## config.mk

```make
export PLATFORM = asap7
export DESIGN_NAME = gerador_de_prioridade
export DESIGN_NICKNAME = d
export VERILOG_FILES = /design/src/rtl/gerador_de_prioridade_pkg.sv /design/src/rtl/gerador_de_prioridade_filtro_botao.sv /design/src/rtl/gerador_de_prioridade.sv
export SDC_FILE = /design/constraint.sdc
export NUM_CORES = 1
export LEC_CHECK = 0
export CELL_PAD_IN_SITES_DETAIL_PLACEMENT = 1
export CELL_PAD_IN_SITES_GLOBAL_PLACEMENT = 2
export CORE_MARGIN = 1
export CORE_UTILIZATION = 26
export CORNER = BC
export DETAILED_ROUTE_END_ITERATION = 10
export DONT_BUFFER_PORTS = 1
export HOLD_SLACK_MARGIN = 2.0
export PLACE_DENSITY_LB_ADDON = 0.12
export SLEW_MARGIN = 20
export SYNTH_ARGS = -nofsm -noshare
export SYNTH_HDL_FRONTEND = slang
export SYNTH_SLANG_ARGS = --single-unit
```

## constraint.sdc

```tcl
# times in ps, capacitances in fF
create_clock -name clk -period 160 [get_ports clk]
set_input_delay 8 -clock clk [delete_from_list [all_inputs] [get_ports clk]]
set_output_delay 8 -clock clk [all_outputs]
set_load 0.5 [all_outputs]
```

## src/rtl/gerador_de_prioridade_pkg.sv

```systemverilog
// rtl/gerador_de_prioridade_pkg.sv - priority code values and press sequence mapping
//   prio_t     : 2-bit priority code driven onto P
//   next_prio  : code that follows a given one on each accepted button press

package gerador_de_prioridade_pkg;

    typedef enum logic [1:0] {
        PRIO_OFF = 2'b00,
        PRIO_A   = 2'b10,
        PRIO_B   = 2'b01,
        PRIO_AB  = 2'b11
    } prio_t;

    // Press order: off -> A only -> B only -> A or B -> off
    function automatic prio_t next_prio(input prio_t p);
        prio_t n;
        case (p)
            PRIO_OFF: n = PRIO_A;
            PRIO_A:   n = PRIO_B;
            PRIO_B:   n = PRIO_AB;
            default:  n = PRIO_OFF;
        endcase
        return n;
    endfunction

endpackage

```

## src/rtl/gerador_de_prioridade_filtro_botao.sv

```systemverilog
// rtl/gerador_de_prioridade_filtro_botao.sv - button synchronizer, debouncer and press detector
//   clk   : system clock, rising edge
//   reset : asynchronous, active-high
//   BTN   : raw push-button, asynchronous to clk, 1 = pressed
//   press : high for one cycle after the debounced level rises

module filtro_botao #(
    parameter int DEBOUNCE_CYCLES = 4,
    parameter int CNT_W           = 8
) (
    input  logic clk,
    input  logic reset,
    input  logic BTN,
    output logic press
);

    // The counter clears on the same edge the level toggles, so the toggle
    // fires when it holds DEBOUNCE_CYCLES-1 and a further mismatch arrives.
    localparam logic [CNT_W-1:0] CNT_LAST = CNT_W'(DEBOUNCE_CYCLES - 1);

    logic             sync_1;
    logic             btn_s;
    logic             level;
    logic             level_prev;
    logic [CNT_W-1:0] cnt;

    always_ff @(posedge clk or posedge reset) begin
        if (reset) begin
            sync_1 <= 1'b0;
            btn_s  <= 1'b0;
        end else begin
            sync_1 <= BTN;
            btn_s  <= sync_1;
        end
    end

    always_ff @(posedge clk or posedge reset) begin
        if (reset) begin
            level <= 1'b0;
            cnt   <= '0;
        end else if (btn_s == level) begin
            cnt <= '0;
        end else if (cnt == CNT_LAST) begin
            level <= ~level;
            cnt   <= '0;
        end else begin
            cnt <= cnt + 1'b1;
        end
    end

    always_ff @(posedge clk or posedge reset) begin
        if (reset) begin
            level_prev <= 1'b0;
        end else begin
            level_prev <= level;
        end
    end

    // Rising edge only; a debounced release produces nothing.
    assign press = level & ~level_prev;

endmodule

```

## src/rtl/gerador_de_prioridade.sv

```systemverilog
// rtl/gerador_de_prioridade.sv - registered priority code P from a debounced button or direct load
//   clk     : system clock, rising edge
//   reset   : asynchronous, active-high
//   BTN     : raw push-button, 1 = pressed
//   LOCK    : 1 = freeze P, presses and loads are dropped
//   SET_EN  : 1 = load SET_VAL into P this cycle
//   SET_VAL : direct-load value
//   P       : priority code shared by all functionality selectors
//   CHANGED : one-cycle pulse in the cycle P takes a new value

module gerador_de_prioridade
    import gerador_de_prioridade_pkg::*;
#(
    parameter int DEBOUNCE_CYCLES = 4,
    parameter int CNT_W           = 8
) (
    input  logic       clk,
    input  logic       reset,
    input  logic       BTN,
    input  logic       LOCK,
    input  logic       SET_EN,
    input  logic [1:0] SET_VAL,
    output logic [1:0] P,
    output logic       CHANGED
);

    logic  press;
    prio_t state_q;
    prio_t state_d;
    logic  changed_q;

    filtro_botao #(
        .DEBOUNCE_CYCLES(DEBOUNCE_CYCLES),
        .CNT_W          (CNT_W)
    ) u_filtro (
        .clk  (clk),
        .reset(reset),
        .BTN  (BTN),
        .press(press)
    );

    always_ff @(posedge clk or posedge reset) begin
        if (reset) begin
            state_q   <= PRIO_OFF;
            changed_q <= 1'b0;
        end else begin
            state_q   <= state_d;
            changed_q <= (state_d != state_q);
        end
    end

    // Lock beats load beats press; anything not taken is dropped, not queued.
    always_comb begin
        state_d = state_q;
        if (!LOCK) begin
            if (SET_EN) begin
                state_d = prio_t'(SET_VAL);
            end else if (press) begin
                state_d = next_prio(state_q);
            end
        end
    end

    assign P       = state_q;
    assign CHANGED = changed_q;

endmodule

```

==> impl_metrics.csv, run 1 <==
group,metric,value,unit
critical_path,critPathBufInv,0,
placed_design,placed_area,13.08,um^2
detailed_routing,vias,737,
synthesis,netlist-cell-type-count,20,
die,die_y,8.332,um
sta,fin_skew,2.190,ps
critical_path,worst-path-max-fanout,2,
die,fp.dieW,8.332,um
critical_path,worstSetupPathType,"register to register",
synthesis,ys_top_cells_by_count,"DFFASRHQNx1 (15), INVx1 (8), NAND2x1 (7), AND3x1 (6)",
global_route,grt_use_total,0.03583,
synthesis,synth_ff_type,"DFFASRHQNx1",
job,drv_cap,0,
synthesis,synth.avg_cell_area,0.1580,um^2
detailed_routing,wl_per_cell,1.183,um
cts,cts_resized,0,
cts,cts_buffer_depth,2,
detailed_routing,routed-wl-m4,9,um
pwr,p_per_area,30240,mW/mm^2
run_status,status,"complete, no violations",
detailed_routing,post-route-drc-count,0,
layout,final_core_util,0.3718,
cts,clock_latency,31,ps
detailed_routing,top_layer,"M5",
synthesis,synth.most_common_cell,"DFFASRHQNx1",
sta,setup_violations,0,
critical_path,crit_family,"simple AND/OR/NAND/NOR gates",
layout,finalNetCount,115,
critical_path,crit_path_start_kind,"register",
sta,timing.final.crit_share,0.9849,
synthesis,netlist_top_cells_area,"DFFASRHQNx1 (55%), NAND2x1 (5.9%), AND3x1 (5.0%)",
placed_design,port_buffers,0,
synthesis,ys_ff_latch,15,
global_route,grt_overflow,0,
critical_path,crit_slowest_cell,"DFFASRHQNx1",
placed_design,place_congestion,0.4758,
layout,fin_area,14.46,um^2
global_route,grt_pass1_wl,304,um
layout,drive_gt1_frac,0.3645,
detailed_routing,ant_nets,0,
sta,slew_viol_final,0,
critical_path,crit_chain,"OR5x1 -> OR3x1 -> XOR2x2 -> AND2x4",
die,coreArea,38.90,um^2
die,dieArea,69.42,um^2
pwr,vdd_drop_max,5.189,mV
cts,path_clk_slew,19,ps
critical_path,crit_arrival,178,ps
sta,final-hold-violation-count,0,
detailed_routing,routed_wl,181,um
synthesis,async_reset_ff_frac,1.000,
pwr,p_leak,6.847,nW
detailed_routing,wl_m3,84,um
cts,cts.sinks,15,
critical_path,required,181,ps
synthesis,synth_top_area_frac,0.5455,
die,initial_utilization,0.2680,
synthesis,syn_area,10.43,um^2
cts,cts_tree,"built",
sta,min_period,157.6,ps
cts,root_buffer,"BUFx2",
worst_hold_path,min_path_type,"input pin to register",
sta,hold_ws,4.364,ps
layout,syn_to_final_growth,38.74,%
global_route,grt_max_degree,16,
critical_path,endpoint_kind,"register",
sta,slew_headroom,0.8466,
sta,rsz0062_at_grt,"no",
synthesis,seq_area_frac_synth,0.5455,
detailed_routing,first_pass_iters,2,
critical_path,cpPeakStageDelay,46,ps
cts,htreeDepth,1,
sta,fmax,6.346,GHz
detailed_routing,drt_first_iter_violations,16,
cts,cts_buffers,3,
die,ioPinCount,10,
layout,diodes,0,
synthesis,ys_warn_count,1,
die,rows,23,
detailed_routing,wl_m2,79,um
placed_design,place_hpwl,134.3,um
detailed_routing,viasPerCell,4.817,
global_route,grt_pass1_vias,716,
sta,tightest_slew,49.09,ps
synthesis,synthCells,66,
synthesis,synth_top_area_cell,"DFFASRHQNx1",
layout make-up:
| type | count | area (um^2) |
|---|---|---|
| Fill cell | 240 | 24.44 |
| Timing Repair Buffer | 23 | 1.793 |
| Inverter | 8 | 0.3499 |
| Clock buffer | 4 | 0.2916 |
| Tap cell | 46 | 1.341 |
| Tie cell | 15 | 0.6561 |
| Sequential cell | 15 | 5.686 |
| Multi-Input combinational cell | 42 | 4.345 |
per-stage QoR:
step	setup TNS [ps]	cells	total power, mW	worst slack [ps]
6_report	0	153	0.4373	2.413
5_1_grt	0	153	0.4554	0.2507
4_1_cts	0	153	0.4415	2.091
3_5_place_dp	0	134	0.3487	3.629
3_3_place_gp	0	134	0.3496	5.886
2_1_floorplan	-13.15	80	0.3118	-13.15
routing by layer:
layer  GRT usage  up-vias
M3       0.06604       19
M5       0.02033        0
M7             0        -
M6             0        0
M1             -      287
M2       0.07760      422
M4       0.01331        9
cells in the final DEF (no fill, tap or decap), types with 2 or more instances in the layout:
master,Yosys,routed
DFFASRHQNx1,15,15
NOR2x1,2,2
OR3x1,3,3
OR2x2,2,2
AND4x1,3,3
AO21x1,3,3
AOI21x1,2,2
AND2x2,2,2
AND3x1,6,6
BUFx2,0,19
OA21x2,2,2
TIEHIx1,1,15
INVx1,8,8
XNOR2x2,2,2
BUFx3,0,8
NAND2x1,7,7
XOR2x2,3,3
worst paths after layout:
path,startpoint,endpoint,slack [ps],depth (start not counted)
max,u_filtro.cnt[0],u_filtro.cnt[7],2,4
min,LOCK,P[0],4,4
max reg2reg,u_filtro.cnt[0],u_filtro.cnt[7],2,4
min reg2reg,u_filtro.sync_1,u_filtro.btn_s,32,1
max in group asynchronous,reset,CHANGED,140,4
min in group asynchronous,reset,P[0],7,4
cell families after synthesis:
| kind of cell | synth area share |
|---|---|
| simple gates | 0.2503 |
| compound gates | 0.08951 |
| other cells | 0.004196 |
| xor+xnor | 0.07692 |
| buf+inv | 0.03357 |
| flops | 0.5455 |
flip-flops by register name (all words and copies together), names as in the netlist:
register and count:
u_filtro.sync_1 1, u_filtro.level 1, CHANGED 1, u_filtro.cnt 8, u_filtro.btn_s 1, u_filtro.level_prev 1
P 2
worst register-to-register path, stage delays in order, from the launching register on:
cell and delay [ps]:
DFFASRHQNx1 46, OR5x1 37, OR3x1 25, XOR2x2 26, AND2x4 13
power breakdown:
group | internal (mW) | total [mW] | switching, mW
registers | 0.153 | 0.176 | 0.0233
clock network | 0.0333 | 0.0777 | 0.0444
logic | 0.101 | 0.183 | 0.0826
total | 0.287 | 0.437 | 0.150
what timing repair did:
item / CTS / global route
setup endpoints to repair: 0 / 1
hold endpoints to repair: 19 / 0
setup buffers: 0 / 0
hold buffers: 15 / 0
(Power assumes the default switching activity.)
==> run 2: changes to the inputs <==
- PLACE_DENSITY_LB_ADDON: 0.12 -> 0.1
==> run 2 against run 1 <==
  * Hold slack lost 0.49 ps
  * Clock-buffer cell count unchanged
  * Sequential power barely moved
  * Global-route usage grew 0.14 points
  * Design area down 1.2%
  * Power is 0.89% lower
  * Maximum frequency fell by 0.96%
  * Die area did not move
  * Final cell count fell by 1.3%
  * Worst setup slack got worse by 1.5 ps
  * Sequential share of layout area rose by 0.48 points
  * Largest power group is now sequential cells
==> impl_metrics.csv, run 2 (synthesis gave the netlist of run 1 again) <==
group,metric,value,unit
cts,cts_buffers,3,
die,dieArea,69.42,um^2
critical_path,r2r_slack,0.9,ps
sta,fin_skew,2.018,ps
job,drv_cap,0,
die,initial_utilization,0.2680,
layout,final_common_cell,"BUFx2",
sta,setup_violations,0,
cts,clock_latency,31,ps
cts,cts_resized,0,
critical_path,required,179,ps
detailed_routing,routed-wl-m4,13,um
run_status,status,"complete, no violations",
layout,final_core_util,0.3673,
sta,slew_headroom,0.8530,
global_route,grt_overflow,0,
critical_path,worst-path-max-fanout,2,
global_route,grt_pass1_vias,729,
worst_hold_path,min_path_type,"input pin to register",
pwr,p_leak,6.612,nW
critical_path,reg2reg_depth,4,
sta,finalSetupTns,0,ps
die,coreArea,38.90,um^2
critical_path,critPathBufInv,0,
detailed_routing,wl_m3,86,um
pwr,p_per_area,30340,mW/mm^2
critical_path,crit_family,"simple AND/OR/NAND/NOR gates",
cts,path_clk_slew,19,ps
placed_design,port_buffers,0,
detailed_routing,vias,717,
critical_path,cpPeakStageDelay,46,ps
critical_path,crit_slowest_cell,"DFFASRHQNx1",
sta,rsz0062_at_grt,"yes",
pwr,power,433.5,uW
layout,fin_area,14.29,um^2
detailed_routing,wl_m2,81,um
placed_design,place_hpwl,140,um
sta,fmax,6.285,GHz
global_route,grt_pass1_wl,317,um
detailed_routing,drt_first_iter_violations,6,
critical_path,crit_path_start_kind,"register",
pwr,vdd_drop_max,5.081,mV
cts,cts_tree,"built",
critical_path,worstSetupPathType,"register to register",
die,ioPinCount,10,
layout,drive_gt1_frac,0.3524,
worst_hold_path,hold_start,"LOCK",
critical_path,crit_start,"u_filtro.cnt[0]",
sta,setup_ws,0.8794,ps
sta,slew_viol_final,0,
cts,cts_buffer_depth,2,
sta,tightest_slew,47.05,ps
sta,min_period,159.1,ps
layout,mostFrequentLayoutCells,"BUFx2 (19), DFFASRHQNx1 (15), TIEHIx1 (15), INVx1 (8), NAND2x1 (7)",
die,rows,23,
detailed_routing,first_pass_iters,2,
cts,post_cts.repair.setup_buffers,0,
die,fp.dieW,8.332,um
critical_path,crit_chain,"OR5x1 -> OR3x1 -> XOR2x2 -> AND2x4",
critical_path,endpoint_kind,"register",
sta,final-hold-violation-count,0,
layout,diodes,0,
detailed_routing,viasPerCell,4.748,
die,die_y,8.332,um
detailed_routing,wl_per_cell,1.252,um
placed_design,pre_cts_ws,4.243,ps
layout,syn_to_final_growth,37.06,%
sta,timing.final.crit_share,0.9945,
critical_path,cp_num_cells,4,
detailed_routing,post-route-drc-count,0,
layout,top_register,"u_filtro.cnt",
placed_design,place_congestion,0.4918,
global_route,grt_max_degree,16,
critical_path,r2r-start,"u_filtro.cnt[0]",
placed_design,placed_area,12.90,um^2
cts,htreeDepth,1,
cts,root_buffer,"BUFx2",
layout,largest_reg_flops,8,
cts,cts.sinks,15,
layout,finalNetCount,113,
detailed_routing,routed_wl,189,um
worst_hold_path,whs_path_depth,4,
critical_path,crit_arrival,178,ps
layout,fillers,231,
global_route,grt_use_total,0.03722,
detailed_routing,top_layer,"M5",
detailed_routing,ant_nets,0,
run 2: cell type report:
cell class,count,area (um^2),area share
Clock buffer,4,0.2916,0.02041
Inverter,8,0.3499,0.02449
Multi-Input combinational cell,42,4.345,0.3041
Sequential cell,15,5.686,0.3980
Tap cell,46,1.341,0.09388
Tie cell,15,0.6561,0.04592
Timing Repair Buffer,21,1.618,0.1133
run 2: through the flow:
step | hold WS (ps) | std cells
floorplan | -1.972 | 80
global placement | -1.923 | 132
detailed placement | -1.919 | 132
CTS | 2.907 | 151
global route | 2.846 | 151
finish | 3.871 | 151
run 2: final timing paths:
kind                                   end
max in group asynchronous  u_filtro.cnt[6]
max                        u_filtro.cnt[7]
min                                   P[0]
min reg2reg                 u_filtro.btn_s
min in group asynchronous             P[0]
max reg2reg                u_filtro.cnt[7]
run 2: where the power goes:
part / total (mW) / switching, mW / internal, mW / leakage (nW)
Combinational: 0.177 / 0.0799 / 0.0969 / 4.79
Clock: 0.0775 / 0.0442 / 0.0333 / 0.174
Sequential: 0.179 / 0.0261 / 0.153 / 1.65
Total: 0.433 / 0.150 / 0.283 / 6.61
run 2: per-layer routing:
metal	vias up	global-route usage
M1	283	-
M2	401	0.07874
M3	26	0.07028
M4	7	0.02359
M5	0	0.01080
M6	0	0
M7	-	0
run 2: what timing repair did:
action	4_1_cts	5_1_grt
endpoints found under the setup margin	0	1
endpoints found under the hold margin	19	0
hold buffers	15	0
run 2: worst register-to-register path, stage by stage, from the launching register on:
cell,delay [ps]
DFFASRHQNx1,46
OR5x1,37
OR3x1,25
XOR2x2,26
AND2x4,13
==> run 3: changes to the inputs <==
- CORE_MARGIN: 1 -> 2
- CTS_CLUSTER_SIZE: not set -> 8
==> run 3 against run 2 <==
  * Core utilization increased by 1.7 points
  * Wire length up 3.7%
  * Global-route usage shrank 1.3 points
  * Critical path depth did not move
  * Clock skew is 0.13 ps higher
  * Non-clock buffer count increased by 1
  * Sequential power barely moved
  * Worst setup slack better by 2.0 ps
  * Die area rose by 54%
  * Maximum frequency is 1.3% higher
  * Flip-flop and latch count unchanged
  * Hold slack better by 0.49 ps
  * Highest routed layer unchanged
==> impl_metrics.csv, run 3 (synthesis gave the netlist of run 1 again) <==
group,metric,value,unit
sta,timing.final.crit_share,0.9817,
sta,fin_skew,2.147,ps
critical_path,worstSetupPathType,"register to register",
die,ioPinCount,10,
sta,rsz0062_at_grt,"yes",
placed_design,place_inst,131,
sta,setup_violations,0,
critical_path,crit_path_start_kind,"register",
critical_path,endpoint,"u_filtro.cnt[7]",
critical_path,worst-path-max-fanout,2,
layout,finalNetCount,114,
layout,multi_input_area,4.345,um^2
cts,clock_latency,31,ps
sta,slew_viol_final,0,
critical_path,endpoint_kind,"register",
sta,hold_ws,4.358,ps
critical_path,crit_slowest_cell,"DFFASRHQNx1",
cts,post_cts.repair.setup_buffers,0,
sta,fmax,6.366,GHz
cts,cts.sinks,15,
critical_path,rr_endpoint,"u_filtro.cnt[7]",
detailed_routing,first_pass_iters,3,
cts,cts_tree,"built",
pwr,vdd_drop_max,5.194,mV
detailed_routing,routed-wl-m4,13,um
layout,diodes,0,
critical_path,crit_chain,"OR5x1 -> OR3x1 -> XOR2x2 -> AND2x4",
cts,path_clk_slew,19,ps
placed_design,place_congestion,0.4950,
cts,cts_buffer_depth,2,
layout,final_core_util,0.3848,
placed_design,pre_cts_ws,3.662,ps
global_route,grt_pass1_wl,331,um
sta,final-hold-violation-count,0,
die,coreArea,37.21,um^2
critical_path,r2r_slack,3,ps
worst_hold_path,min_path_type,"input pin to register",
die,dieArea,106.8,um^2
layout,final_cells,150,
detailed_routing,drt_first_iter_violations,30,
detailed_routing,vias,715,
worst_hold_path,hold_start,"LOCK",
global_route,grt_use_total,0.02381,
critical_path,r2r-start,"u_filtro.cnt[0]",
pwr,p_per_area,30220,mW/mm^2
job,drv_cap,0,
layout,top_register,"u_filtro.cnt",
placed_design,port_buffers,0,
detailed_routing,ant_nets,0,
layout,syn_to_final_growth,37.34,%
cts,htreeDepth,1,
detailed_routing,wl_m2,83,um
detailed_routing,post-route-drc-count,0,
critical_path,required,181,ps
global_route,grt_max_degree,16,
global_route,grt_overflow,0,
layout,final_common_cell,"BUFx2",
layout,seqCellArea,5.686,um^2
sta,tightest_slew,48.23,ps
sta,finalSetupTns,0,ps
layout,drive_gt1_frac,0.3585,
die,die_y,10.33,um
detailed_routing,top_layer,"M5",
critical_path,reg2reg_depth,4,
placed_design,placed_area,12.93,um^2
pwr,p_leak,6.770,nW
layout,mostFrequentLayoutCells,"BUFx2 (19), DFFASRHQNx1 (15), TIEHIx1 (15), INVx1 (8)",
layout,largest_reg_flops,8,
critical_path,crit_start,"u_filtro.cnt[0]",
detailed_routing,routed_wl,196,um
cts,cts_buffers,3,
die,rows,22,
layout,fillers,239,
die,fp.dieW,10.33,um
sta,slew_headroom,0.8493,
detailed_routing,wl_m3,88,um
pwr,power,432.6,uW
detailed_routing,viasPerCell,4.767,
placed_design,place_hpwl,147.1,um
sta,min_period,157.1,ps
critical_path,crit_arrival,178,ps
critical_path,cpPeakStageDelay,46,ps
cts,root_buffer,"BUFx2",
detailed_routing,wl_per_cell,1.307,um
die,initial_utilization,0.2802,
run_status,status,"complete, no violations",
layout,fin_area,14.32,um^2
global_route,grt_pass1_vias,730,
sta,setup_ws,2.925,ps
run 3: cell count changes in the layout (fill, tap and decap cells not counted):
cell,change
BUFx3,+1
run 3: routing by layer:
| metal | GRT usage | vias up |
|---|---|---|
| M5 | 0.01145 | 0 |
| M2 | 0.05167 | 393 |
| M1 | - | 285 |
| M6 | 0 | 0 |
| M3 | 0.04155 | 29 |
| M4 | 0.01226 | 8 |
| M7 | 0 | - |
run 3: worst min path at each step:
stage,endpoint,cells past startpoint,slack [ps]
floorplan,u_filtro.sync_1,0,-2
detailed placement,u_filtro.sync_1,0,-2
global route,P[0],3,4
CTS,P[0],4,3
global placement,u_filtro.sync_1,0,-2
finish,P[0],3,4
run 3: worst max-delay path: cells and delay by family (launching register included):
kind	cells	cell delay, ps
XOR/XNOR	1	26
AND/OR/NAND/NOR	3	75
flip-flops	1	46
run 3: cell type report:
cell class / instances / area share
sequential: 15 / 0.3971
clock buffer: 4 / 0.02037
tap: 44 / 0.08961
inverter: 8 / 0.02444
tie: 15 / 0.04582
timing repair buffer: 22 / 0.1191
multi-input combinational: 42 / 0.3035
run 3: timing repair:
action	in CTS	in global routing
gates resized for setup	0	0
hold buffers	15	0
setup endpoints to repair	0	1
hold endpoints to repair	19	0
run 3: report_power, final:
part	leakage, nW	internal [mW]	switching [mW]	total, mW
Combinational	4.95	0.0970	0.0792	0.176
Clock	0.174	0.0333	0.0442	0.0776
Sequential	1.65	0.153	0.0259	0.179
